## config.mk

```make
export PLATFORM = ihp-sg13g2
export DESIGN_NAME = bus_arbiter
export DESIGN_NICKNAME = d
export VERILOG_FILES = /design/src/rtl/bus_arbiter.sv
export SDC_FILE = /design/constraint.sdc
export NUM_CORES = 1
export LEC_CHECK = 0
export ABC_AREA = 1
export BUFFER_PORTS_ARGS = -buffer_cell sg13g2_buf_2
export CORE_AREA = 18 18 81 84
export CTS_BUF_LIST = sg13g2_buf_16
export DETAILED_ROUTE_END_ITERATION = 7
export DIE_AREA = 0 0 99 102
export HOLD_SLACK_MARGIN = 0.05
export PLACE_DENSITY_LB_ADDON = 0.12
export SETUP_SLACK_MARGIN = 0.02
export SYNTH_ARGS = -nofsm -noshare
export SYNTH_HDL_FRONTEND = slang
export SYNTH_SLANG_ARGS = --single-unit
```

## constraint.sdc

```tcl
create_clock -name clk -period 1.2 [get_ports clk]
set_input_delay 0.12 -clock clk [delete_from_list [all_inputs] [get_ports clk]]
set_output_delay 0.12 -clock clk [all_outputs]
set_load 0.1 [all_outputs]
```

## src/rtl/bus_arbiter.sv

```systemverilog
// -----------------------------------------------------------------------------
// bus_arbiter
//
// Purpose:
//   Round-robin arbiter for the shared internal CPU data bus. Four requesters
//   (register-file write port, ALU result, memory read, I/O) compete for the
//   bus. Grants are one-hot and registered. Every change of owner passes
//   through a one-cycle turnaround gap with no grant. An owner that has held
//   the bus for MAX_HOLD cycles is pre-empted, but only while another
//   requester is waiting.
//
// Handshake:
//   req[i] is a level request. It is held until grant[i] arrives and then for
//   as long as requester i wants the bus. Dropping req[i] releases the bus at
//   the next edge. A request that drops and is raised again between two edges
//   is never seen.
//
// Ports:
//   clk        - single clock; all state changes on the rising edge
//   reset      - asynchronous, active-low; clears all state immediately
//   req[N-1:0] - request vector, one bit per requester
//   grant      - one-hot grant, or all zero (registered)
//   busy       - registered copy of |grant
//   owner      - index of the current or most recent grantee (registered)
//   preempt    - one-cycle pulse in the gap cycle that follows a revoke caused
//                by the hold limit
//   dbg_state  - current FSM state (IDLE=0, OWN=1, GAP=2), for observation
// -----------------------------------------------------------------------------
module bus_arbiter #(
    parameter int N        = 4,   // only 4 is supported; owner is 2 bits
    parameter int MAX_HOLD = 8    // 1..15
) (
    input  logic         clk,
    input  logic         reset,
    input  logic [N-1:0] req,
    output logic [N-1:0] grant,
    output logic         busy,
    output logic [1:0]   owner,
    output logic         preempt,
    output logic [1:0]   dbg_state
);

    typedef enum logic [1:0] {
        ST_IDLE = 2'd0,
        ST_OWN  = 2'd1,
        ST_GAP  = 2'd2
    } state_t;

    state_t         state_q, state_d;
    logic [1:0]     last_q, last_d;
    logic [3:0]     hold_cnt_q, hold_cnt_d;
    logic [N-1:0]   grant_q, grant_d;
    logic           busy_q, busy_d;
    logic [1:0]     owner_q, owner_d;
    logic           preempt_q, preempt_d;

    // Round-robin pick: the first set request bit starting at last+1, wrapping
    // mod 4. The loop visits last itself last, so a lone requester that was
    // also the previous owner still wins.
    logic [1:0]     sel;
    logic [1:0]     cand;
    logic           found;

    always_comb begin
        sel   = last_q;
        cand  = last_q;
        found = 1'b0;
        for (int i = 1; i <= 4; i++) begin
            cand = last_q + 2'(i);
            if (!found && req[cand]) begin
                sel   = cand;
                found = 1'b1;
            end
        end
    end

    logic at_max;
    logic others_waiting;

    assign at_max = (hold_cnt_q == 4'(MAX_HOLD));
    // In OWN, grant_q holds exactly the owner's bit, so masking it leaves the
    // requesters that are waiting.
    assign others_waiting = |(req & ~grant_q);

    always_comb begin
        state_d    = state_q;
        last_d     = last_q;
        hold_cnt_d = hold_cnt_q;
        grant_d    = grant_q;
        owner_d    = owner_q;
        preempt_d  = 1'b0;

        unique case (state_q)
            ST_IDLE, ST_GAP: begin
                grant_d = '0;
                if (|req) begin
                    grant_d    = {{(N-1){1'b0}}, 1'b1} << sel;
                    owner_d    = sel;
                    last_d     = sel;
                    hold_cnt_d = 4'd1;
                    state_d    = ST_OWN;
                end else begin
                    state_d = ST_IDLE;
                end
            end
            ST_OWN: begin
                if (!req[owner_q]) begin
                    // Release by the owner wins over a coincident pre-emption.
                    grant_d = '0;
                    state_d = ST_GAP;
                end else if (at_max && others_waiting) begin
                    grant_d   = '0;
                    preempt_d = 1'b1;
                    state_d   = ST_GAP;
                end else if (!at_max) begin
                    hold_cnt_d = hold_cnt_q + 4'd1;
                end
                // Uncontended at the limit: hold_cnt stays saturated.
            end
            default: begin
                grant_d = '0;
                state_d = ST_IDLE;
            end
        endcase

        busy_d = |grant_d;
    end

    always_ff @(posedge clk or negedge reset) begin
        if (!reset) begin
            state_q    <= ST_IDLE;
            last_q     <= 2'd3;     // requester 0 wins the first arbitration
            hold_cnt_q <= 4'd0;
            grant_q    <= '0;
            busy_q     <= 1'b0;
            owner_q    <= 2'd0;
            preempt_q  <= 1'b0;
        end else begin
            state_q    <= state_d;
            last_q     <= last_d;
            hold_cnt_q <= hold_cnt_d;
            grant_q    <= grant_d;
            busy_q     <= busy_d;
            owner_q    <= owner_d;
            preempt_q  <= preempt_d;
        end
    end

    assign grant     = grant_q;
    assign busy      = busy_q;
    assign owner     = owner_q;
    assign preempt   = preempt_q;
    assign dbg_state = state_q;

endmodule

```

==> qor.yml, run 1 <==
status:
  status: "finished with violations"
  violations: "negative setup slack"
grt:
  grt_overflow: 0
  grt_util_metal4_pct: 0
  gr-max-usage-layer: "Metal2"
  grt_antenna_before_repair: 0
  gr-usage-all-layers_pct: 4.766
  grt_pass1_vias: 880
  metal2_usage_pct: 11.75
  metal3_usage_pct: 7.692
  grt_pass1_wl_um: 5112
  grt_start_max_net_pins: 9
timing:
  finalWorstSetupSlack_ps: -19.72
  fin_setup_tns_ps: -36.21
  worst_slew_pin_slew_ps: 216.9
  slew_violations: 0
  rsz0062_at_grt: "true"
  finalSetupViolCount: 2
  relSlewSlack_pct: 91.35
  min_period_ps: 1220
  drv_fanout: 0
  skew_ps: 1.151
  fin_crit_sh_pct: 101.6
  hold_viol_final: 0
  max_freq_mhz: 819.9
drt:
  wl_per_cell_um: 18.59
  first_pass_iters: 4
  ant_nets: 0
  drc: 0
  avgViaCountPerCell: 5.193
  wl_metal4_um: 25
  drt_first_iter_violations: 47
  wl_metal3_um: 1310
  via_count: 888
  drt-metal2-wl_um: 1843
  wirelength_um: 3179
logic_synthesis:
  synthTopCellsByArea: "dfrbpq_1, nand2_1, nand2_2, nor2_1, nor2_2"
  yosys_most_used_dff: "dfrbpq_1"
  syn_area_um2: 1809
  synth_cell_types: 18
  syn-num-nets: 138
  yosysSeqAreaShare_pct: 43.33
  netlist.top_cell.by_area: "dfrbpq_1"
  synth_warnings: 1
  yosysTopAreaCellShare_pct: 43.33
  syn_avg_cell_area_um2: 13.70
  synthCells: 132
  synth-seq-cells: 16
clock_network:
  cts_root_buf: "buf_16"
  cts_max_path_buffers: 2
  cts_made_buffers: 5
  clk_latency_ps: 130
  tritoncts: "done"
  clk_pin_slew_ps: 20
  clock_sinks: 16
  cts_max_level: 2
floorplanning:
  initial_core_util_pct: 45.11
  die-width_um: 99
  fp.dieH_um: 102
  core_area_um2: 4010
  dieArea_um2: 10100
  tap_cells: 0
  std_cell_rows: 17
  io_pins: 16
power_and_ir_drop:
  ir_drop_mv: 10.37
  powerDensity_nw_per_um2: 1632
  p_leak_nw: 119.9
run:
  max_cap_violations: 0
layout:
  layout_common_cells: "nand2_1, inv_1, nand2_2, buf_2, buf_1"
  syn2layout_area_growth_pct: 29.79
  fin_area_um2: 2348
  drive_gt1_share_pct: 38.60
  mostFrequentLayoutCell: "nand2_1"
  diodes: 0
  final_util_pct: 58.55
  fin_nets: 177
placement:
  port_buffers: 15
  dp_hpwl_um: 2398
  place_congestion: 0.4587
  dpl_cell_area_um2: 2001
critical_path:
  worstReg2RegStart: "last_q[0]$_DFFE_PN1P_"
  r2r_setup_slack_ps: -20
  start_kind: "flop"
  crit_required_ps: 1220
  arrival_ps: 1240
  crit_type: "flop to flop"
  r2r_end: "owner[1]$_DFFE_PN0P_"
  path_max_fanout: 8
  worst_r2r_path_depth: 11
  end_kind: "flop"
hold_path:
  hp-class: "input port to asynchronous set/reset pin"
[per-layer routing]
metal | up-vias | share of wire (%)
Metal1 | 504 | -
Metal2 | 380 | 58
Metal3 | 4 | 41
Metal4 | 0 | 0.79
Metal5 | - | 0
[state kept, by name, indices dropped and copies added (netlist names)]
name        cells
preempt         1
busy            1
owner           2
grant           4
dbg_state       2
hold_cnt_q      4
last_q          2
[per-stage QoR]
step                      hold WS, ps  std cells  worst slack (ps)  power, mW
after global routing            219.9        171            -130.9      4.086
after detailed placement        302.7        154            -6.651      2.822
after global placement          291.1        154             26.56      2.801
after floorplan                 217.0        132             31.25      2.515
final                           211.9        171            -19.72      3.831
after CTS                       205.1        162             21.00      3.672
[power breakdown]
part / switching (mW) / internal, mW
Sequential: 0.0998 / 1.06
Clock: 0.193 / 0.610
Combinational: 1.23 / 0.634
[how the worst max path moves through the flow]
stage                                     start                         to  slack (ps)  cells after the start
final                     last_q[0]$_DFFE_PN1P_       owner[1]$_DFFE_PN0P_         -20                     11
after global placement    last_q[0]$_DFFE_PN1P_             busy$_DFF_PN0_          30                     14
after global routing      last_q[0]$_DFFE_PN1P_             busy$_DFF_PN0_        -130                     12
after floorplan            owner[0]$_DFFE_PN0P_  hold_cnt_q[3]$_DFFE_PN0P_          30                      8
after CTS                 last_q[0]$_DFFE_PN1P_             busy$_DFF_PN0_          20                     11
after detailed placement  last_q[0]$_DFFE_PN1P_             busy$_DFF_PN0_          -7                     11
[repair_timing]
item                                    4_1_cts  5_1_grt
setup buffers                                 1        9
gates resized for setup                       2        7
pin swaps                                     0        8
endpoints found under the setup margin        1       10
hold buffers                                  0        0
[area by class of cell]
cell class	instances	area, µm²
flip-flops and latches	16	800.2
multi-input cells	97	918.1
clock buffers	5	226.8
clock inverters	2	10.89
fillers	224	1662
repair buffers	33	284.9
inverters	18	107.1
[kinds of logic (layout without fill, tap and decap cells)]
group / after synthesis / count (layout) / synth area share [%]
buffers and inverters: 19 / 58 / 8.425
DFF: 16 / 16 / 43.33
AOI/OAI and AO/OA: 16 / 16 / 8.626
xor gates and xnor gates: 2 / 2 / 1.605
and+or+nand+nor: 79 / 79 / 38.01
[critical path, cell delays in order (launching register included)]
cell and delay [ps]:
dfrbpq_2 190, buf_8 90, xnor2_1 140, nand2_2 80
buf_1 90, nand2_2 80, nor2_2 80, nor2_2 40
nor2_2 70, buf_1 90, nor2_2 40, a21o_1 110
[synthesized netlist by cell type (3+ instances only)]
cell type	count
o21ai_1	8
a21o_1	3
a21oi_1	5
nand2_2	13
nand2_1	32
nand3_1	7
inv_1	15
nor3_1	4
dfrbpq_1	16
nor2_2	8
nor2_1	12
Note: power is estimated with default switching activity, not from simulation.
==> run 2, diff against run 1 <==
Settings changed: ABC_AREA 1 to default.
==> run 2 against run 1 <==
The flow now finishes without violations. Core utilization is 8.8 points lower. Register-to-register slack better by 190 ps. Final cell count is 31% lower. Via count is 16% lower. Sequential power hardly changed. Critical path depth is 6 lower. Worst setup slack better by 190 ps. Critical path type unchanged.
==> qor.yml, run 2 <==
drt:
  drc: 0  # unchanged
  wl_per_cell_um: 24.96  # +34%
  via_count: 750  # -16%
  wirelength_um: 2945  # -7.4%
  drt-metal2-wl_um: 1716  # -6.9%
  ant_nets: 0  # unchanged
  first_pass_iters: 4  # unchanged
  drt_first_iter_violations: 55  # +17%
  avgViaCountPerCell: 6.356  # +22%
  wl_metal4_um: 44  # +76%
  wl_metal3_um: 1184  # -9.6%
timing:
  min_period_ps: 1030  # -190.1 ps
  max_freq_mhz: 971.3  # +18%
  skew_ps: 1.641  # +0.4891 ps
  fin_setup_tns_ps: 0  # +36.21 ps
  fin_crit_sh_pct: 85.80  # -16 points
  drv_fanout: 0  # unchanged
  finalSetupViolCount: 0  # -2
  slew_violations: 0  # unchanged
  rsz0062_at_grt: "false"
  relSlewSlack_pct: 88.81  # -2.5 points
  hold_viol_final: 0  # unchanged
  worst_slew_pin_slew_ps: 280.5  # +63.59 ps
  holdWs_ps: 159.8  # -52.01 ps
  finalWorstSetupSlack_ps: 170.4  # +190.1 ps
critical_path:
  arrival_ps: 1040  # -200 ps
  worstReg2RegStart: "dbg_state[0]$_DFFE_PN0P_"
  crit_required_ps: 1210  # about the same
  r2r_setup_slack_ps: 170  # +190 ps
  start_kind: "flop"
  end_kind: "flop"
  crit_type: "flop to flop"
  worst_r2r_path_depth: 5  # -6
  r2r_end: "grant[3]$_DFF_PN0_"
  path_max_fanout: 7  # -1
floorplanning:
  die-width_um: 99  # unchanged
  dieArea_um2: 10100  # unchanged
  io_pins: 16  # unchanged
  initial_core_util_pct: 40.00  # -5.1 points
  tap_cells: 0  # unchanged
  fp.dieH_um: 102  # unchanged
  std_cell_rows: 17  # unchanged
  core_area_um2: 4010  # unchanged
layout:
  mostFrequentLayoutCell: "buf_2"
  syn2layout_area_growth_pct: 24.43
  drive_gt1_share_pct: 24.58  # -14 points
  final_util_pct: 49.77  # -8.8 points
  diodes: 0  # unchanged
  layout_common_cells: "buf_2, a21o_1, dfrbpq_1, inv_1, buf_1"
  fin_nets: 125  # -29%
clock_network:
  cts_root_buf: "buf_16"
  cts_max_path_buffers: 2  # unchanged
  clock_sinks: 16  # unchanged
  cts_made_buffers: 5  # unchanged
  ctsResizeCount: 0  # -2
  cts_max_level: 2  # unchanged
  postCtsSetupRepairBufs: 0  # -1
  clk_latency_ps: 130  # about the same
  clk_pin_slew_ps: 20  # about the same
  ctsHoldBuffers: 0  # unchanged
  tritoncts: "done"
power_and_ir_drop:
  clockPowerShare_pct: 26.3  # +5.3 points
  seq_power_share_pct: 37.3  # +7.1 points
  switching_share_pct: 35.12  # -4.8 points
  combPwrFrac_pct: 36.4  # -12 points
  ir_drop_mv: 8.865  # -15%
  p_leak_nw: 139.5  # +16%
  p_int_mw: 1.967  # -15%
  power_switching_mw: 1.065  # -30%
  powerDensity_nw_per_um2: 1519  # -6.9%
  power_mw: 3.032  # -21%
grt:
  grt_pass1_vias: 739  # -16%
  grt_overflow: 0  # unchanged
  gr-usage-all-layers_pct: 4.453  # -0.31 points
  grt_pass1_wl_um: 4651  # -9.0%
  grt_antenna_before_repair: 0  # unchanged
  grt_start_max_net_pins: 9  # unchanged
logic_synthesis:
  syn_avg_cell_area_um2: 17.25  # +26%
  yosysTopAreaCellShare_pct: 48.87  # +5.5 points
  netlist.top_cell.by_area: "dfrbpq_1"
  synthCells: 93  # -30%
  synth_most_common_cell: "dfrbpq_1"
  synth_cell_types: 26  # +8
  synth-seq-cells: 16  # unchanged
  synth_warnings: 1  # unchanged
  syn_area_um2: 1604  # -11%
  yosys_most_used_dff: "dfrbpq_1"
  synth_commonest_cells: "dfrbpq_1, a21o_1, inv_1"
  syn-num-nets: 99  # -28%
  synthTopCellsByArea: "dfrbpq_1, a21o_1, mux2_1, a221oi_1, nand2b_1"
  yosysSeqAreaShare_pct: 48.87  # +5.5 points
status:
  status: "finished clean"
placement:
  dp_slack_ps: 169.1  # +175.8 ps
  port_buffers: 15  # unchanged
  place_congestion: 0.4988  # +8.7%
  dp_hpwl_um: 2290  # -4.5%
run:
  max_cap_violations: 0  # unchanged
hold_path:
  hp-class: "input port to asynchronous set/reset pin"
[run 2: worst max-delay path, cell delays in order, from the launching register on]
cell      delay, ps
dfrbpq_2        190
nor2b_2         140
nand3_1         110
buf_1           140
a221oi_1        210
a21o_1          120
[run 2: kinds of logic (layout without fill, tap and decap cells)]
logic type | Yosys count | count (layout) | synth area share [%]
multiplexers | 4 | 4 | 4.525
AO/OA/AOI/OAI | 23 | 23 | 17.08
buffers and inverters | 11 | 36 | 5.091
flip-flops | 16 | 16 | 48.87
AND/OR/NAND/NOR | 39 | 39 | 24.44
[run 2: how the worst max path moves through the flow]
stage,start,to,slack [ps],cells past startpoint
final,dbg_state[0]$_DFFE_PN0P_,grant[3]$_DFF_PN0_,170,5
after global routing,grant[1]$_DFF_PN0_,grant[3]$_DFF_PN0_,70,4
after CTS,dbg_state[0]$_DFFE_PN0P_,grant[3]$_DFF_PN0_,150,5
after detailed placement,dbg_state[0]$_DFFE_PN0P_,grant[3]$_DFF_PN0_,170,5
after global placement,req[1],busy$_DFF_PN0_,180,5
after floorplan,dbg_state[1]$_DFFE_PN0P_,hold_cnt_q[2]$_DFFE_PN0P_,60,5
[run 2: routing by layer]
layer   up-vias  part of all wire, %  track usage, %
Metal3       12                   40           6.355
Metal1      396                    -               -
Metal5        -                    0               0
Metal4        0                  1.5               0
Metal2      342                   58           12.04
[run 2: cell type report]
cell class / count / area [µm²]
Sequential cell: 16 / 794.7
Timing Repair Buffer: 22 / 186.9
Inverter: 8 / 43.55
Fill cell: 233 / 2014
Clock buffer: 5 / 226.8
Multi-Input combinational cell: 66 / 738.5
Clock inverter: 1 / 5.443
[run 2: power groups by stage]
stage                     logic (mW)  registers (mW)  clock network (mW)
after floorplan                0.434            1.58                   0
after global placement          1.11            1.14                   0
after detailed placement        1.11            1.14                   0
after CTS                       1.11            1.13               0.808
after global routing            1.18            1.15               0.829
final                           1.10            1.13               0.797
[run 2: through the flow]
stage | instance area [µm²] | cells
global route | 1996 | 118
CTS | 1996 | 118
finish | 1996 | 118
floorplan | 1615 | 93
detailed placement | 1764 | 112
global placement | 1764 | 112
==> run 3, diff against run 2 <==
Settings changed: CAP_MARGIN from default to 20, RECOVER_POWER from default to 100.
==> run 3 against run 2 <==
Worst hold slack gained 18 ps. Worst setup slack lost 10 ps. Core utilization shrank 0.63 points. Cell area shrank 1.3%. Sequential cell count is the same. Clock-buffer cell count is the same. Sequential share of layout area grew 0.42 points. Critical path depth is the same. Critical path type unchanged. Critical endpoint unchanged. Largest cell class unchanged.
==> qor.yml, run 3 (synthesized netlist as in run 2, its figures left out) <==
timing:
  skew_ps: 1.504  # -0.1367 ps
  finalSetupViolCount: 0  # unchanged
  fin_setup_tns_ps: 0  # unchanged
  slew_violations: 0  # unchanged
  max_freq_mhz: 961.6  # -0.99%
  min_period_ps: 1040  # +10.29 ps
  rsz0062_at_grt: "false"
  relSlewSlack_pct: 83.05  # -5.8 points
  hold_viol_final: 0  # unchanged
  fin_crit_sh_pct: 86.66  # +0.86 points
  drv_fanout: 0  # unchanged
  worst_slew_pin_slew_ps: 424.9  # +144.4 ps
placement:
  dp_hpwl_um: 2290  # unchanged
  port_buffers: 15  # unchanged
  dp.cells: 112  # unchanged
  place_congestion: 0.4988  # unchanged
  dpl_cell_area_um2: 1764  # unchanged
drt:
  via_count: 749  # -0.13%
  first_pass_iters: 4  # unchanged
  wl_per_cell_um: 24.61  # -1.4%
  drt_first_iter_violations: 59  # +7.3%
  wirelength_um: 2904  # -1.4%
  drc: 0  # unchanged
  avgViaCountPerCell: 6.347  # -0.13%
  ant_nets: 0  # unchanged
grt:
  grt_start_max_net_pins: 9  # unchanged
  grt_overflow: 0  # unchanged
  metal2_usage_pct: 12.04  # unchanged
  grt_util_metal4_pct: 0  # unchanged
  grt_pass1_vias: 739  # unchanged
  gr-max-usage-layer: "Metal2"
  metal3_usage_pct: 6.355  # unchanged
  gr-usage-all-layers_pct: 4.453  # unchanged
  grt_antenna_before_repair: 0  # unchanged
  grt_pass1_wl_um: 4651  # unchanged
layout:
  fillers: 235  # +0.86%
  final_util_pct: 49.14  # -0.63 points
  drive_gt1_share_pct: 12.71  # -12 points
  fin_area_um2: 1970  # -1.3%
  layout_common_cells: "buf_1, a21o_1, dfrbpq_1, inv_1, nand2b_1"
  diodes: 0  # unchanged
  mostFrequentLayoutCell: "buf_1"
  fin_nets: 125  # unchanged
  stdcell_count: 118  # unchanged
  syn2layout_area_growth_pct: 22.85
clock_network:
  clk_latency_ps: 130  # about the same
  cts_max_level: 2  # unchanged
  cts_made_buffers: 5  # unchanged
  cts_max_path_buffers: 2  # unchanged
  cts_root_buf: "buf_16"
  ctsHoldBuffers: 0  # unchanged
  ctsResizeCount: 0  # unchanged
  clk_pin_slew_ps: 20  # about the same
  clock_sinks: 16  # unchanged
  tritoncts: "done"
  postCtsSetupRepairBufs: 0  # unchanged
floorplanning:
  io_pins: 16  # unchanged
  fp.dieH_um: 102  # unchanged
  dieArea_um2: 10100  # unchanged
  tap_cells: 0  # unchanged
  initial_core_util_pct: 40.00  # unchanged
  std_cell_rows: 17  # unchanged
  core_area_um2: 4010  # unchanged
  die-width_um: 99  # unchanged
critical_path:
  worst_r2r_path_depth: 5  # unchanged
  r2r_end: "grant[3]$_DFF_PN0_"
  start_kind: "flop"
  crit_required_ps: 1210  # about the same
  crit_type: "flop to flop"
  cp-startpoint: "dbg_state[0]$_DFFE_PN0P_"
  arrival_ps: 1050  # about the same
  end_kind: "flop"
  r2r_setup_slack_ps: 160  # about the same
  path_max_fanout: 7  # unchanged
  worstReg2RegStart: "dbg_state[0]$_DFFE_PN0P_"
run:
  max_cap_violations: 0  # unchanged
hold_path:
  hp-class: "input port to asynchronous set/reset pin"
status:
  status: "finished clean"
power_and_ir_drop:
  p_leak_nw: 140.4  # +0.66%
  power_mw: 2.990  # -1.4%
  ir_drop_mv: 9.299  # +4.9%
  powerDensity_nw_per_um2: 1517  # -0.11%
-- run 3: cell count changes in the layout (fill, tap and decap cells not counted) --
cell / delta
buf_1: +12
buf_2: -12
dfrbpq_1: +1
dfrbpq_2: -1
or2_1: +1
or2_2: -1
-- run 3: layout make-up --
class | count | area [µm²] | share of cell area, %
Timing Repair Buffer | 22 | 165.1 | 8.379
Clock buffer | 5 | 226.8 | 11.51
Sequential cell | 16 | 792.9 | 40.24
Inverter | 8 | 43.55 | 2.210
Multi-Input combinational cell | 66 | 736.6 | 37.38
Clock inverter | 1 | 5.443 | 0.2762
-- run 3: metal layers --
| metal | routed length (µm) | share of wire, % |
|---|---|---|
| Metal2 | 1630 | 56 |
| Metal3 | 1194 | 41 |
| Metal4 | 78 | 2.7 |
| Metal5 | 0 | 0 |
-- run 3: worst max-delay path by stage --
stage                                     end  cells after the start
floorplan           hold_cnt_q[2]$_DFFE_PN0P_                      5
global route               grant[3]$_DFF_PN0_                      4
CTS                        grant[3]$_DFF_PN0_                      5
global placement               busy$_DFF_PN0_                      5
finish                     grant[3]$_DFF_PN0_                      5
detailed placement         grant[3]$_DFF_PN0_                      5
-- run 3: worst max-delay path, stage by stage, from the launching register on --
cell and delay (ps):
dfrbpq_2 190, nor2b_2 140, nand3_1 110, buf_1 140
a221oi_1 220, a21o_1 120
-- run 3: report_power, final --
part	internal (mW)	switching (mW)	total, mW
Clock	0.607	0.188	0.796
Sequential	1.02	0.105	1.13
Combinational	0.301	0.767	1.07
-- run 3: stage by stage --
stage               worst slack (ps)  hold slack, ps
finish                         160.1           178.0
global route                   56.69           177.9
CTS                            152.5           155.7
detailed placement             169.1           295.1
global placement               178.2           298.5
floorplan                      55.14           217.0
